**src/rtl/touch_led_pkg.sv**
```systemverilog
// Shared mode encodings, LED patterns and small helpers for the touch-key LED
// mode controller.
package touch_led_pkg;

    typedef enum logic [1:0] {
        MODE_OFF   = 2'd0,
        MODE_ON    = 2'd1,
        MODE_BLINK = 2'd2,
        MODE_ALT   = 2'd3
    } mode_e;

    localparam logic [1:0] LED_NONE  = 2'b00;
    localparam logic [1:0] LED_BOTH  = 2'b11;
    localparam logic [1:0] LED_ALT_A = 2'b01;
    localparam logic [1:0] LED_ALT_B = 2'b10;

    // Mode reached by a short press.
    function automatic mode_e mode_step(input mode_e m);
        mode_e n;
        n = MODE_OFF;
        case (m)
            MODE_OFF:   n = MODE_ON;
            MODE_ON:    n = MODE_BLINK;
            MODE_BLINK: n = MODE_ALT;
            MODE_ALT:   n = MODE_OFF;
            default:    n = MODE_OFF;
        endcase
        return n;
    endfunction

    function automatic logic [1:0] led_decode(input mode_e m, input logic phase);
        logic [1:0] p;
        p = LED_NONE;
        case (m)
            MODE_OFF:   p = LED_NONE;
            MODE_ON:    p = LED_BOTH;
            MODE_BLINK: p = phase ? LED_NONE : LED_BOTH;
            MODE_ALT:   p = phase ? LED_ALT_B : LED_ALT_A;
            default:    p = LED_NONE;
        endcase
        return p;
    endfunction

endpackage

```
**src/rtl/touch_key_event.sv**
```systemverilog
// Synchronises the touch key and classifies each touch into a one-cycle
// short-press or long-press pulse.
module touch_key_event
    import touch_led_pkg::*;
#(
    parameter logic [25:0] LONG_PRESS = 26'd49_999_999
) (
    input  logic i_clk,
    input  logic i_rst_n,
    input  logic i_key,
    output logic o_short_press,
    output logic o_long_press
);

    logic        r_k_s0;
    logic        r_k_s1;
    logic        r_k_d;
    logic [25:0] r_press_cnt;
    logic        r_short_press;
    logic        r_long_press;
    logic        w_fall;
    logic        w_long_hit;

    assign w_fall     = ~r_k_s1 & r_k_d;
    // Fires on the single cycle the counter steps onto the long-press threshold.
    assign w_long_hit = r_k_s1 && (r_press_cnt == (LONG_PRESS - 26'd1));

    always_ff @(posedge i_clk or negedge i_rst_n) begin
        if (!i_rst_n) begin
            r_k_s0        <= 1'b0;
            r_k_s1        <= 1'b0;
            r_k_d         <= 1'b0;
            r_press_cnt   <= 26'd0;
            r_short_press <= 1'b0;
            r_long_press  <= 1'b0;
        end else begin
            r_k_s0 <= i_key;
            r_k_s1 <= r_k_s0;
            r_k_d  <= r_k_s1;

            if (!r_k_s1) begin
                r_press_cnt <= 26'd0;
            end else if (r_press_cnt != LONG_PRESS) begin
                r_press_cnt <= r_press_cnt + 26'd1;
            end

            // Releases after the counter saturated were already reported as long.
            r_short_press <= w_fall && (r_press_cnt < LONG_PRESS);
            r_long_press  <= w_long_hit;
        end
    end

    assign o_short_press = r_short_press;
    assign o_long_press  = r_long_press;

endmodule

```
**src/rtl/touch_led_mode_ctrl.sv**
```systemverilog
// Touch-key LED mode controller: steps OFF/ON/BLINK/ALT on short presses,
// returns to OFF on a long press, and drives the LEDs from a blink timer.
module touch_led_mode_ctrl
    import touch_led_pkg::*;
#(
    parameter logic [24:0] CNT_MAX    = 25'd24_999_999,
    parameter logic [25:0] LONG_PRESS = 26'd49_999_999
) (
    input  logic       sys_clk,
    input  logic       sys_rst_n,
    input  logic       touch_key,
    output logic [1:0] led,
    output logic [1:0] mode,
    output logic       short_press,
    output logic       long_press
);

    logic        w_short_press;
    logic        w_long_press;
    mode_e       r_mode;
    mode_e       w_mode_next;
    logic        w_mode_change;
    logic        w_blink_run;
    logic [24:0] r_blink_cnt;
    logic        r_phase;

    touch_key_event #(
        .LONG_PRESS (LONG_PRESS)
    ) u_key_event (
        .i_clk         (sys_clk),
        .i_rst_n       (sys_rst_n),
        .i_key         (touch_key),
        .o_short_press (w_short_press),
        .o_long_press  (w_long_press)
    );

    always_ff @(posedge sys_clk or negedge sys_rst_n) begin
        if (!sys_rst_n) begin
            r_mode <= MODE_OFF;
        end else begin
            r_mode <= w_mode_next;
        end
    end

    always_comb begin
        w_mode_next = r_mode;
        if (w_long_press) begin
            w_mode_next = MODE_OFF;
        end else if (w_short_press) begin
            w_mode_next = mode_step(r_mode);
        end
    end

    assign w_mode_change = (w_mode_next != r_mode);
    assign w_blink_run   = (r_mode == MODE_BLINK) || (r_mode == MODE_ALT);

    // Clearing on every mode change gives each BLINK/ALT entry a full first half-period.
    always_ff @(posedge sys_clk or negedge sys_rst_n) begin
        if (!sys_rst_n) begin
            r_blink_cnt <= 25'd0;
            r_phase     <= 1'b0;
        end else if (w_mode_change || !w_blink_run) begin
            r_blink_cnt <= 25'd0;
            r_phase     <= 1'b0;
        end else if (r_blink_cnt == CNT_MAX) begin
            r_blink_cnt <= 25'd0;
            r_phase     <= ~r_phase;
        end else begin
            r_blink_cnt <= r_blink_cnt + 25'd1;
        end
    end

    assign led         = led_decode(r_mode, r_phase);
    assign mode        = r_mode;
    assign short_press = w_short_press;
    assign long_press  = w_long_press;

endmodule

```
**config.mk**
```make
export PLATFORM = asap7
export DESIGN_NAME = touch_led_mode_ctrl
export DESIGN_NICKNAME = d
export VERILOG_FILES = /design/src/rtl/touch_led_pkg.sv /design/src/rtl/touch_key_event.sv /design/src/rtl/touch_led_mode_ctrl.sv
export SDC_FILE = /design/constraint.sdc
export NUM_CORES = 1
export LEC_CHECK = 0
export BUFFER_PORTS_ARGS = -buffer_cell BUFx4_ASAP7_75t_R
export CORE_MARGIN = 1
export CORE_UTILIZATION = 40
export CORNER = TC
export CTS_CLUSTER_SIZE = 14
export DETAILED_ROUTE_END_ITERATION = 10
export PLACE_DENSITY = 0.63
export REMOVE_ABC_BUFFERS = 1
export SYNTH_ARGS = -nofsm -noshare
export SYNTH_HDL_FRONTEND = slang
export SYNTH_SLANG_ARGS = --single-unit
```
**constraint.sdc**
```tcl
# times in ps, capacitances in fF
create_clock -name sys_clk -period 660 [get_ports sys_clk]
set_input_delay 99 -clock sys_clk [delete_from_list [all_inputs] [get_ports sys_clk]]
set_output_delay 99 -clock sys_clk [all_outputs]
set_load 5 [all_outputs]
```
# Yosys cells after proc, flatten, opt, wreduce, memory -nomap -nowiden
# Index checks and enable logic that the tools add are counted.
classes:
  add_sub_neg: 2
  mux: 12
  n_eq_ne: 8
  magnitude_cmp: 1
  bitwise_logic: 3
  n_reduce_logical: 7
op_table:
  columns: ["operator", "n"]
  rows:
  - ["$mux W26", 2]
  - ["$mux W25", 2]
  - ["$add A26 B1 Y26 const B", 1]
  - ["$eq A26 B26 Y1 const B", 1]
  - ["$lt A26 B26 Y1 const B", 1]
  - ["$ne A26 B26 Y1 const B", 1]
  - ["$add A25 B1 Y25 const B", 1]
  - ["$eq A25 B25 Y1 const B", 1]
  - ["$pmux W2 S4", 2]
  - ["$mux W2", 4]
  - ["$eq A2 B2 Y1 const B", 2]
  - ["$eq A2 B1 Y1 const B", 1]
  - ["$logic_and A1 B1 Y1", 2]
  - ["$logic_not A2 Y1", 1]
  - ["$logic_or A1 B1 Y1", 2]
  - ["$mux W1", 2]
  - ["$ne A2 B2 Y1", 1]
  - ["$ne A2 B2 Y1 const B", 1]
  - ["$not A1 Y1", 2]
  - ["$reduce_bool A2 Y1", 1]
  - ["$and A1 B1 Y1", 1]
  - ["$logic_not A1 Y1", 1]
totals:
  output_inout_bits: 6
  register_bits: 59
  input_bits: 3
  wordCells: 42

# Depth between registers and ports, before layout
# Gate-level depths: netlist (run 1).
depth:
  depth_word: 7
  ltp_mapped: 7
  mapped_depth_nobuf: 5

# Hierarchy
# Synthesis (run 1) repeated with hierarchy kept, for this count alone.
hier_totals:
  hier_cells: 290
  area_unflattened_um2: 43.959
modules_own_cells:
  columns: ["module", "seq_area_each_um2", "instances", "cells_per_inst", "area_each_um2"]
  rows:
  - ["touch_key_event", 11.751, 1, 157, 23.459]
  - ["touch_led_mode_ctrl", 10.614, 1, 133, 20.499]

# Worst setup path after synthesis (run 1)
# Ideal clock, no wire load.
synth_timing:
  path_type: "reg2reg"
  start: "register r_blink_cnt[0]"
  end: "register r_blink_cnt[23]"
  n_path_buf: 1
  arrival_ps: 309.7
  setup_time_ps: 18.5
  setup_slack_ps: 331.8
  path_stages_with_launch: 7
  period_less_slack_ps: 328.2
  t_required_ps: 641.5
  cell_sequence: "DFFASRHQNx1 OR5x2 OR4x1 BUFx6f OR4x1 XOR2x2 AND2x4"
synth_between:
  elab_chain_cells: 3
  word_cells_on_any_way: 4
  classes_between: "add/sub (1); eq/ne (1); mux (2)"
synth_rtl:
  columns: ["item", "line", "source"]
  rows:
  - ["start: declaration", "touch_led_mode_ctrl.sv:24", "logic [24:0] r_blink_cnt;"]
  - ["start signal: assignment", "touch_led_mode_ctrl.sv:69", "r_blink_cnt <= r_blink_cnt + 25'd1;"]
  - ["$add A25 B1 Y25 or $eq A25 B25 Y1 (tied branches)", "touch_led_mode_ctrl.sv:69, touch_led_mode_ctrl.sv:65", null]
  - ["$mux W25 *", "touch_led_mode_ctrl.sv:65", "end else if (r_blink_cnt == CNT_MAX) begin"]
  - ["$mux W25 *", "touch_led_mode_ctrl.sv:62", "end else if (w_mode_change || !w_blink_run) begin"]
# Mark *: on every way between the ends. The rest lies on a longest branch, timed or not.
# A chain may end at the register's enable or synchronous reset.

# Final worst setup path (run 1)
# Ends and elaborated chain as after synthesis.

==> flow_summary.ini, run 1 <==
[status]
status = finished clean

[global_route]
grt_usage_pct = 5.74
grt-ovfl-total = 0
grt_pass1_wl_mm = 1.14
grt_max_degree = 60
grt_pass1_vias = 2546

[timing]
fin_crit_sh_pct = 53.5
slew_headroom_pct = 50.0
setup_viol = 0
setup_tns_ps = 0
fmax_ghz = 2.83
slew_viol_final = 0
fin_crit_ps = 353
holdWs_ps = 41.5
tightest_slew_ps = 160
finClkSkew_ps = 6.49
hold_viol_final = 0
rsz0062_at_grt = false

[die]
die_w_um = 12.4
core-area_sq_um = 106
dieArea_sq_um = 153
placementRows = 38
ioPinCount = 9
die_h_um = 12.4
initial_core_util_pct = 40.7

[critical_path]
start_kind = register
crit_family = simple AND/OR/NAND/NOR gates
r2r_start = r_blink_cnt[0]$_DFF_PN0_
crit_type = reg -> reg
cp_max_fo = 8
reg2reg_slack_ps = 307
critPathRequiredTime_ps = 705
slowest_stage = DFFASRHQNx1
cp_common_cell = OR4x1
endpoint_kind = register
path_buf_inv = 0
reg2regPathDepth = 5
slowest_delay_ps = 81
cp-startpoint = r_blink_cnt[0]$_DFF_PN0_
cp.arrival_ps = 397
crit_chain = OR5x2 > OR4x1 > OR4x1 > XOR2x2 > AND2x4
r2r_end = r_blink_cnt[23]$_DFF_PN0_

[worst_hold_path]
holdPathEnd = u_key_event.r_k_s0$_DFF_PN0_
min_path_type = in -> reg
min-delay-start = touch_key
whs_path_depth = 1

[place]
place_congestion = 0.509
port_buffers = 8
dp_hpwl_um = 468

[logic_synthesis]
yosys.area.top_type = DFFASRHQNx1
yosysMostFrequentCell = DFFASRHQNx1
synth.top_cells.by_area = DFFASRHQNx1 52%, AND3x1 6.3%, NAND2x1 5.7%
seq_area_frac_synth_pct = 51.9
synthesis.instances = 279
ys.warnings.count = 1
synth-seq-cells = 59
avgSynthCellArea_sq_um = 0.155
syn_area_sq_um = 43.1
synth_common_cells = 59 x DFFASRHQNx1, 31 x AND3x1, 28 x NAND2x1, 23 x OR3x1, 21 x OR4x1
synth_top_area_share_pct = 51.9
synth.distinct_cells = 29
synth-main-ff-cell = DFFASRHQNx1
async_flop_share_pct = 100

[drt]
first_iter_violations = 27
routedWlPerCell_um = 1.55
drc = 0
ant_nets = 0
drtPass1Iterations = 3
vias = 2703
via_per_inst = 6.32
routed_wl_um = 665

[clock_tree]
clockRootBuffer = BUFx2
cts_max_path_buffers = 2
path_clk_slew_ps = 32
htreeDepth = 3
cts_inserted_buffers = 9
cts_setup_buffers = 0
clk_latency_ps = 63
cts_resized = 0
cts_hold_buf = 0
cts_tree = built
clkSinkCount = 59

[power]
p_per_area_nw_per_um2 = 3930
peakVddDrop_mv = 2.75
leakage_nw = 31.5

[job]
cap_violations = 0

[final_layout]
ff_latch_area_sq_um = 22.4
fillers = 530
antennaDiodeCount = 0
nets = 350
drive_gt1_share_pct = 20.2
area_growth_pct = 14.7
multi_input_area_sq_um = 19.1
power by group:
| part | total (mW) | internal, mW | switching, mW |
|---|---|---|---|
| sequential | 0.0748 | 0.0688 | 0.00600 |
| combinational | 0.0483 | 0.0211 | 0.0271 |
| clock | 0.0714 | 0.0333 | 0.0381 |
| total | 0.194 | 0.123 | 0.0712 |
worst reg2reg max path, stage by stage, from the launching register on:
cell	delay [ps]
DFFASRHQNx1	81
OR5x2	74
OR4x1	64
OR4x1	57
XOR2x2	41
AND2x4	18
metal layers:
| metal | global-route usage (%) | wire length (um) |
|---|---|---|
| M5 | 1.42 | 12 |
| M2 | 12.2 | 262 |
| M4 | 2.29 | 40 |
| M6 | 0 | 0 |
| M3 | 12.1 | 349 |
| M7 | 0 | 0 |
cell usage in the layout, fill, tap and decap left out, types with 2 or more instances in the layout:
cell type	n
DFFASRHQNx1	59
TIEHIx1	59
AND3x1	31
NAND2x1	28
OR3x1	23
OR4x1	21
INVx1	19
AND2x2	11
OR2x2	11
OAI21x1	11
BUFx2	10
XOR2x2	8
NOR2x1	8
BUFx4	8
OA211x2	7
OR5x1	6
AO21x1	5
AND4x1	3
AOI21x1	3
OR2x4	2
NAND3x1	2
XNOR2x2	2
AOI211x1	2
OA21x2	2
BUFx8	2
INVx3	2
flip-flops by register name (all words and copies together) (netlist names):
name,flops
r_phase,1
mode,2
u_key_event.r_press_cnt,26
u_key_event.r_k_s1,1
u_key_event.r_k_d,1
u_key_event.r_k_s0,1
u_key_event.o_short_press,1
u_key_event.o_long_press,1
r_blink_cnt,25
per-stage QoR:
step	utilization, %	setup WS (ps)	power [mW]	cells	cell area (sq um)
2_1_floorplan	-	331	0.111	328	44.9
3_3_place_gp	45.3	321	0.126	412	48.0
3_5_place_dp	45.3	318	0.126	412	48.0
4_1_cts	46.7	308	0.197	428	49.5
5_1_grt	46.7	296	0.203	428	49.5
6_report	46.7	307	0.194	428	49.5
kinds of logic (layout without fill, tap and decap cells):
group	Yosys count	in the layout	share of synthesized area [%]
simple gates	150	150	32.4
buf+inv	28	43	3.62
flops	59	59	51.9
compound gates	31	31	8.25
xor+xnor	10	10	3.72
other cells	1	59	0.101
worst max path at each step:
stage / end / cells after the start
after floorplan: r_blink_cnt[23]$_DFF_PN0_ / 5
after global placement: r_blink_cnt[23]$_DFF_PN0_ / 5
after detailed placement: r_blink_cnt[23]$_DFF_PN0_ / 5
after CTS: r_blink_cnt[23]$_DFF_PN0_ / 5
after global routing: led[1] / 4
final: r_blink_cnt[23]$_DFF_PN0_ / 5
layout make-up:
type | count | area share [%]
clock inverters | 3 | 0.472
clock buffers | 13 | 2.59
well taps | 76 | 4.48
inverters | 19 | 1.68
multi-input cells | 191 | 38.7
tie cells | 59 | 5.22
flip-flops and latches | 59 | 45.2
repair buffers | 8 | 1.65
Power figures use the tool's default switching activity.
==> run 2, diff against run 1 <==
- clock period: 660 -> 370 ps (I/O delays scaled with it)
==> run 2 against run 1 <==
Against the previous run:
- total power increased by 81%
- sequential power increased by 76%
- via count increased by 3.7%
- final area increased by 0.50%
- critical path depth unchanged
- setup slack got worse by 290 ps
- largest cell class unchanged
- largest power group unchanged
==> flow_summary.ini, run 2 (synthesis gave the netlist of run 1 again) <==
[critical_path]
cp.arrival_ps = 398
start_kind = register
path_buf_inv = 0
slowest_delay_ps = 80
cp_common_cell = OR4x1
cp_max_fo = 8
endpoint_kind = register
crit_chain = OR5x2 > OR4x1 > OR4x1 > XOR2x2 > AND2x4
slowest_stage = DFFASRHQNx1
crit_type = reg -> reg
critPathRequiredTime_ps = 417
crit_family = simple AND/OR/NAND/NOR gates

[drt]
routed_wl_um = 691
ant_nets = 0
via_per_inst = 6.50
routedWlPerCell_um = 1.60
wl_m4_um = 48
drtPass1Iterations = 2
wl_m3_um = 365
first_iter_violations = 62
vias = 2802
wl_m2_um = 263
drc = 0

[status]
status = finished clean

[die]
dieArea_sq_um = 153
core-area_sq_um = 106
initial_core_util_pct = 40.7
die_h_um = 12.4
placementRows = 38
die_w_um = 12.4
ioPinCount = 9

[place]
port_buffers = 8
dp_hpwl_um = 471
dp_worst_setup_slack_ps = 25.1
placed_area_sq_um = 48.1
place_congestion = 0.500

[final_layout]
design_area_sq_um = 49.7
largest_reg_flops = 26
top_register = u_key_event.r_press_cnt
antennaDiodeCount = 0
area_growth_pct = 15.3
fillers = 548
nets = 353
layout_common_cells = 59 x DFFASRHQNx1, 59 x TIEHIx1, 31 x AND3x1
drive_gt1_share_pct = 20.8

[timing]
rsz0062_at_grt = false
tightest_slew_ps = 150
fin_crit_sh_pct = 95.0
fin_crit_ps = 352
setup_tns_ps = 0
setup_slack_ps = 18.5
hold_viol_final = 0
slew_viol_final = 0
slew_headroom_pct = 53.2
fmax_ghz = 2.84
finClkSkew_ps = 6.28
setup_viol = 0

[clock_tree]
clkSinkCount = 59
cts_tree = built
cts_max_path_buffers = 2
cts_setup_buffers = 0
htreeDepth = 3
clockRootBuffer = BUFx2
path_clk_slew_ps = 31
cts_resized = 0
clk_latency_ps = 63
cts_hold_buf = 1
cts_inserted_buffers = 9

[power]
leakage_nw = 31.8
p_per_area_nw_per_um2 = 7070
internal_power_uw = 222
p_seq_share_pct = 37.5
clkPwrFrac_pct = 36.7
p_comb_share_pct = 25.9
p_sw_share_pct = 36.8
p_switching_uw = 129
peakVddDrop_mv = 4.39

[global_route]
grt_max_degree = 60
grt_pass1_wl_mm = 1.18
grt_pass1_vias = 2611
grt-ovfl-total = 0
grt_usage_pct = 5.92

[worst_hold_path]
min_path_type = in -> reg

[job]
cap_violations = 0
-- run 2: area by class of cell --
class                      count  area, sq um  area share, %
timing repair buffer          11         1.06           2.14
sequential                    59         22.4           45.0
inverter                      19        0.831           1.67
tap                           76         2.22           4.46
multi-input combinational    191         19.1           38.5
clock inverter                 3        0.233          0.469
tie                           59         2.58           5.19
clock buffer                  13         1.28           2.58
-- run 2: final timing paths --
check	end	startpoint	cells after the start	slack, ps
max	r_blink_cnt[23]$_DFF_PN0_	r_blink_cnt[0]$_DFF_PN0_	5	18
max in group asynchronous	r_blink_cnt[21]$_DFF_PN0_	sys_rst_n	1	313
min in group asynchronous	r_blink_cnt[2]$_DFF_PN0_	sys_rst_n	1	16
max reg2reg	r_blink_cnt[23]$_DFF_PN0_	r_blink_cnt[0]$_DFF_PN0_	5	18
min	u_key_event.r_k_s0$_DFF_PN0_	touch_key	2	14
min reg2reg	u_key_event.r_k_s1$_DFF_PN0_	u_key_event.r_k_s0$_DFF_PN0_	1	48
-- run 2: power by group through the flow --
stage                     clock network, mW  registers, mW  logic, mW
after floorplan                           0          0.136     0.0624
after global placement                    0          0.135     0.0913
after detailed placement                  0          0.136     0.0915
after CTS                             0.132          0.132     0.0918
after global routing                  0.138          0.133     0.0960
final                                 0.129          0.132     0.0910
-- run 2: worst reg2reg max path, stage by stage, from the launching register on --
cell	delay [ps]
DFFASRHQNx1	80
OR5x2	74
OR4x1	65
OR4x1	58
XOR2x2	42
AND2x4	18
-- run 2: through the flow --
step	total power, mW	util [%]	hold WS [ps]	instances
after global routing	0.366	47.0	7.28	431
after floorplan	0.199	-	34.3	328
final	0.351	47.0	14.0	431
after detailed placement	0.227	45.5	50.0	414
after CTS	0.356	47.0	11.0	431
after global placement	0.227	45.5	48.9	414
-- run 2: routing by layer --
layer | vias to the layer above | share of wire [%] | track usage, %
M2 | 1609 | 38 | 12.8
M7 | - | 0 | 0
M3 | 116 | 53 | 12.5
M1 | 1063 | - | -
M6 | 0 | 0 | 0
M4 | 12 | 6.9 | 2.00
M5 | 2 | 1.9 | 1.66
==> run 3, diff against run 2 <==
- ABC_AREA: not set -> 1
- PLACE_DENSITY: 0.63 -> 0.62
==> run 3 against run 2 <==
Against the previous run:
- sequential power about the same
- total power increased by 8.4%
- setup slack improved by 50 ps
- clock-buffer cell count increased by 2
- utilization decreased by 0.78 points
- non-clock buffer count decreased by 1
- worst hold slack improved by 3.1 ps
- first-iteration DRC count decreased by 79%
- critical path depth decreased by 1
- clock skew decreased by 3.0 ps
- fmax increased by 17%
- global-route usage increased by 0.11 points
==> flow_summary.ini, run 3 <==
[drt]
routedWlPerCell_um = 1.50
ant_nets = 0
routed_wl_um = 881
drtPass1Iterations = 3
first_iter_violations = 13
via_per_inst = 5.98
drc = 0
vias = 3504

[die]
die_h_um = 13.8
core-area_sq_um = 137
dieArea_sq_um = 191
initial_core_util_pct = 41.0
die_w_um = 13.8
ioPinCount = 9
placementRows = 43

[timing]
slew_viol_final = 0
finClkSkew_ps = 3.33
rsz0062_at_grt = false
setup_viol = 0
tightest_slew_ps = 153
fin_crit_sh_pct = 81.5
hold_viol_final = 0
setup_tns_ps = 0
slew_headroom_pct = 52.3
fmax_ghz = 3.32
fin_crit_ps = 302

[logic_synthesis]
synth.distinct_cells = 30
yosysMostFrequentCell = NOR2x1
avgSynthCellArea_sq_um = 0.133
synth_top_area_share_pct = 39.9
synth.top_cells.by_area = DFFASRHQNx1 40%, NOR2x1 12%, NAND2x1 11%
seq_area_frac_synth_pct = 39.9
ys.warnings.count = 1
syn_area_sq_um = 56.0
synth-main-ff-cell = DFFASRHQNx1
synth-seq-cells = 59
synthesis.instances = 422
yosys.area.top_type = DFFASRHQNx1
synth_common_cells = 78 x NOR2x1, 69 x NAND2x1, 59 x DFFASRHQNx1, 50 x INVx1, 24 x OAI21x1
async_flop_share_pct = 100

[critical_path]
cp.arrival_ps = 246
critPathRequiredTime_ps = 315
cp_max_fo = 4
reg2reg_slack_ps = 88
endpoint_kind = primary output
crit_type = reg -> out
start_kind = register

[final_layout]
nets = 498
antennaDiodeCount = 0
drive_gt1_share_pct = 15.2
top_register = u_key_event.r_press_cnt
layout_common_cells = 78 x NOR2x1, 69 x NAND2x1, 59 x DFFASRHQNx1, 59 x TIEHIx1, 50 x INVx1
fillers = 736
area_growth_pct = 12.8
largest_reg_flops = 26
final_common_cell = NOR2x1
design_area_sq_um = 63.1
final_cells = 586

[power]
leakage_nw = 39.1
p_per_area_nw_per_um2 = 6030
peakVddDrop_mv = 2.98

[place]
place_congestion = 0.509
placed_area_sq_um = 61.4
dp_hpwl_um = 675
dp_cells = 569
port_buffers = 8

[global_route]
grt_pass1_vias = 3347
grt-ovfl-total = 0
grt_pass1_wl_mm = 1.50
grt_max_degree = 60
grt_usage_pct = 6.04

[status]
status = finished clean

[clock_tree]
clkSinkCount = 59
cts_inserted_buffers = 9
clk_latency_ps = 62
cts_max_path_buffers = 2
path_clk_slew_ps = 19
clockRootBuffer = BUFx4
cts_setup_buffers = 0
cts_tree = built
htreeDepth = 3

[worst_hold_path]
min_path_type = in -> async

[job]
cap_violations = 0
==> run 3: worst paths after layout <==
check | startpoint | cells after the start | end
hold / removal | sys_rst_n | 1 | r_blink_cnt[22]$_DFF_PN0_
setup / recovery | mode[0]$_DFF_PN0_ | 4 | led[1]
max in group asynchronous | sys_rst_n | 1 | u_key_event.r_k_s1$_DFF_PN0_
min in group sys_clk | touch_key | 2 | u_key_event.r_k_s0$_DFF_PN0_
setup reg to reg | mode[1]$_DFF_PN0_ | 5 | r_blink_cnt[15]$_DFF_PN0_
hold reg to reg | u_key_event.r_k_s0$_DFF_PN0_ | 1 | u_key_event.r_k_s1$_DFF_PN0_
==> run 3: stage by stage <==
stage | hold WS, ps | total power [mW] | utilization (%) | setup WS (ps)
global route | 11.5 | 0.398 | 46.2 | 58.1
detailed placement | 48.9 | 0.244 | 44.9 | 86.7
finish | 17.0 | 0.381 | 46.2 | 68.4
CTS | 14.0 | 0.386 | 46.2 | 64.9
floorplan | 34.3 | 0.216 | - | 61.4
global placement | 48.4 | 0.243 | 44.9 | 88.9
==> run 3: what timing repair did <==
item,CTS,global route
hold endpoints to repair,1,0
hold buffers,1,0
resized for setup,0,0
==> run 3: kinds of logic after synthesis <==
family,count (synthesis),synth area share (%)
simple gates,232,39.9
compound gates,62,12.2
flops,59,39.9
buf+inv,59,5.26
xor+xnor,9,2.58
other cells,1,0.0781
==> run 3: metal layers <==
metal | track usage, % | wire length [um] | vias up
M1 | - | - | 1422
M2 | 12.9 | 359 | 1968
M3 | 12.7 | 462 | 98
M4 | 2.51 | 48 | 16
M5 | 1.23 | 11 | 0
M6 | 0 | 0 | 0
M7 | 0 | 0 | -
==> run 3: worst max-delay path, cell delays in order, from the launching register on <==
cell and delay [ps]:
DFFASRHQNx1 74, XNOR2x2 46, NAND2x1 11, OA21x2 23, BUFx4 28
==> run 3: cell type report <==
class / count / area, sq um / area share, %
well taps: 86 / 2.51 / 3.97
multi-input cells: 303 / 30.6 / 48.5
clock buffers: 15 / 1.59 / 2.52
tie cells: 59 / 2.58 / 4.09
clock inverters: 1 / 0.0729 / 0.115
repair buffers: 10 / 0.977 / 1.55
inverters: 53 / 2.41 / 3.81
flip-flops and latches: 59 / 22.4 / 35.4
==> run 3: power by group <==
part / switching (mW) / internal, mW
logic: 0.0634 / 0.0416
registers: 0.0121 / 0.123
clock network: 0.0659 / 0.0752
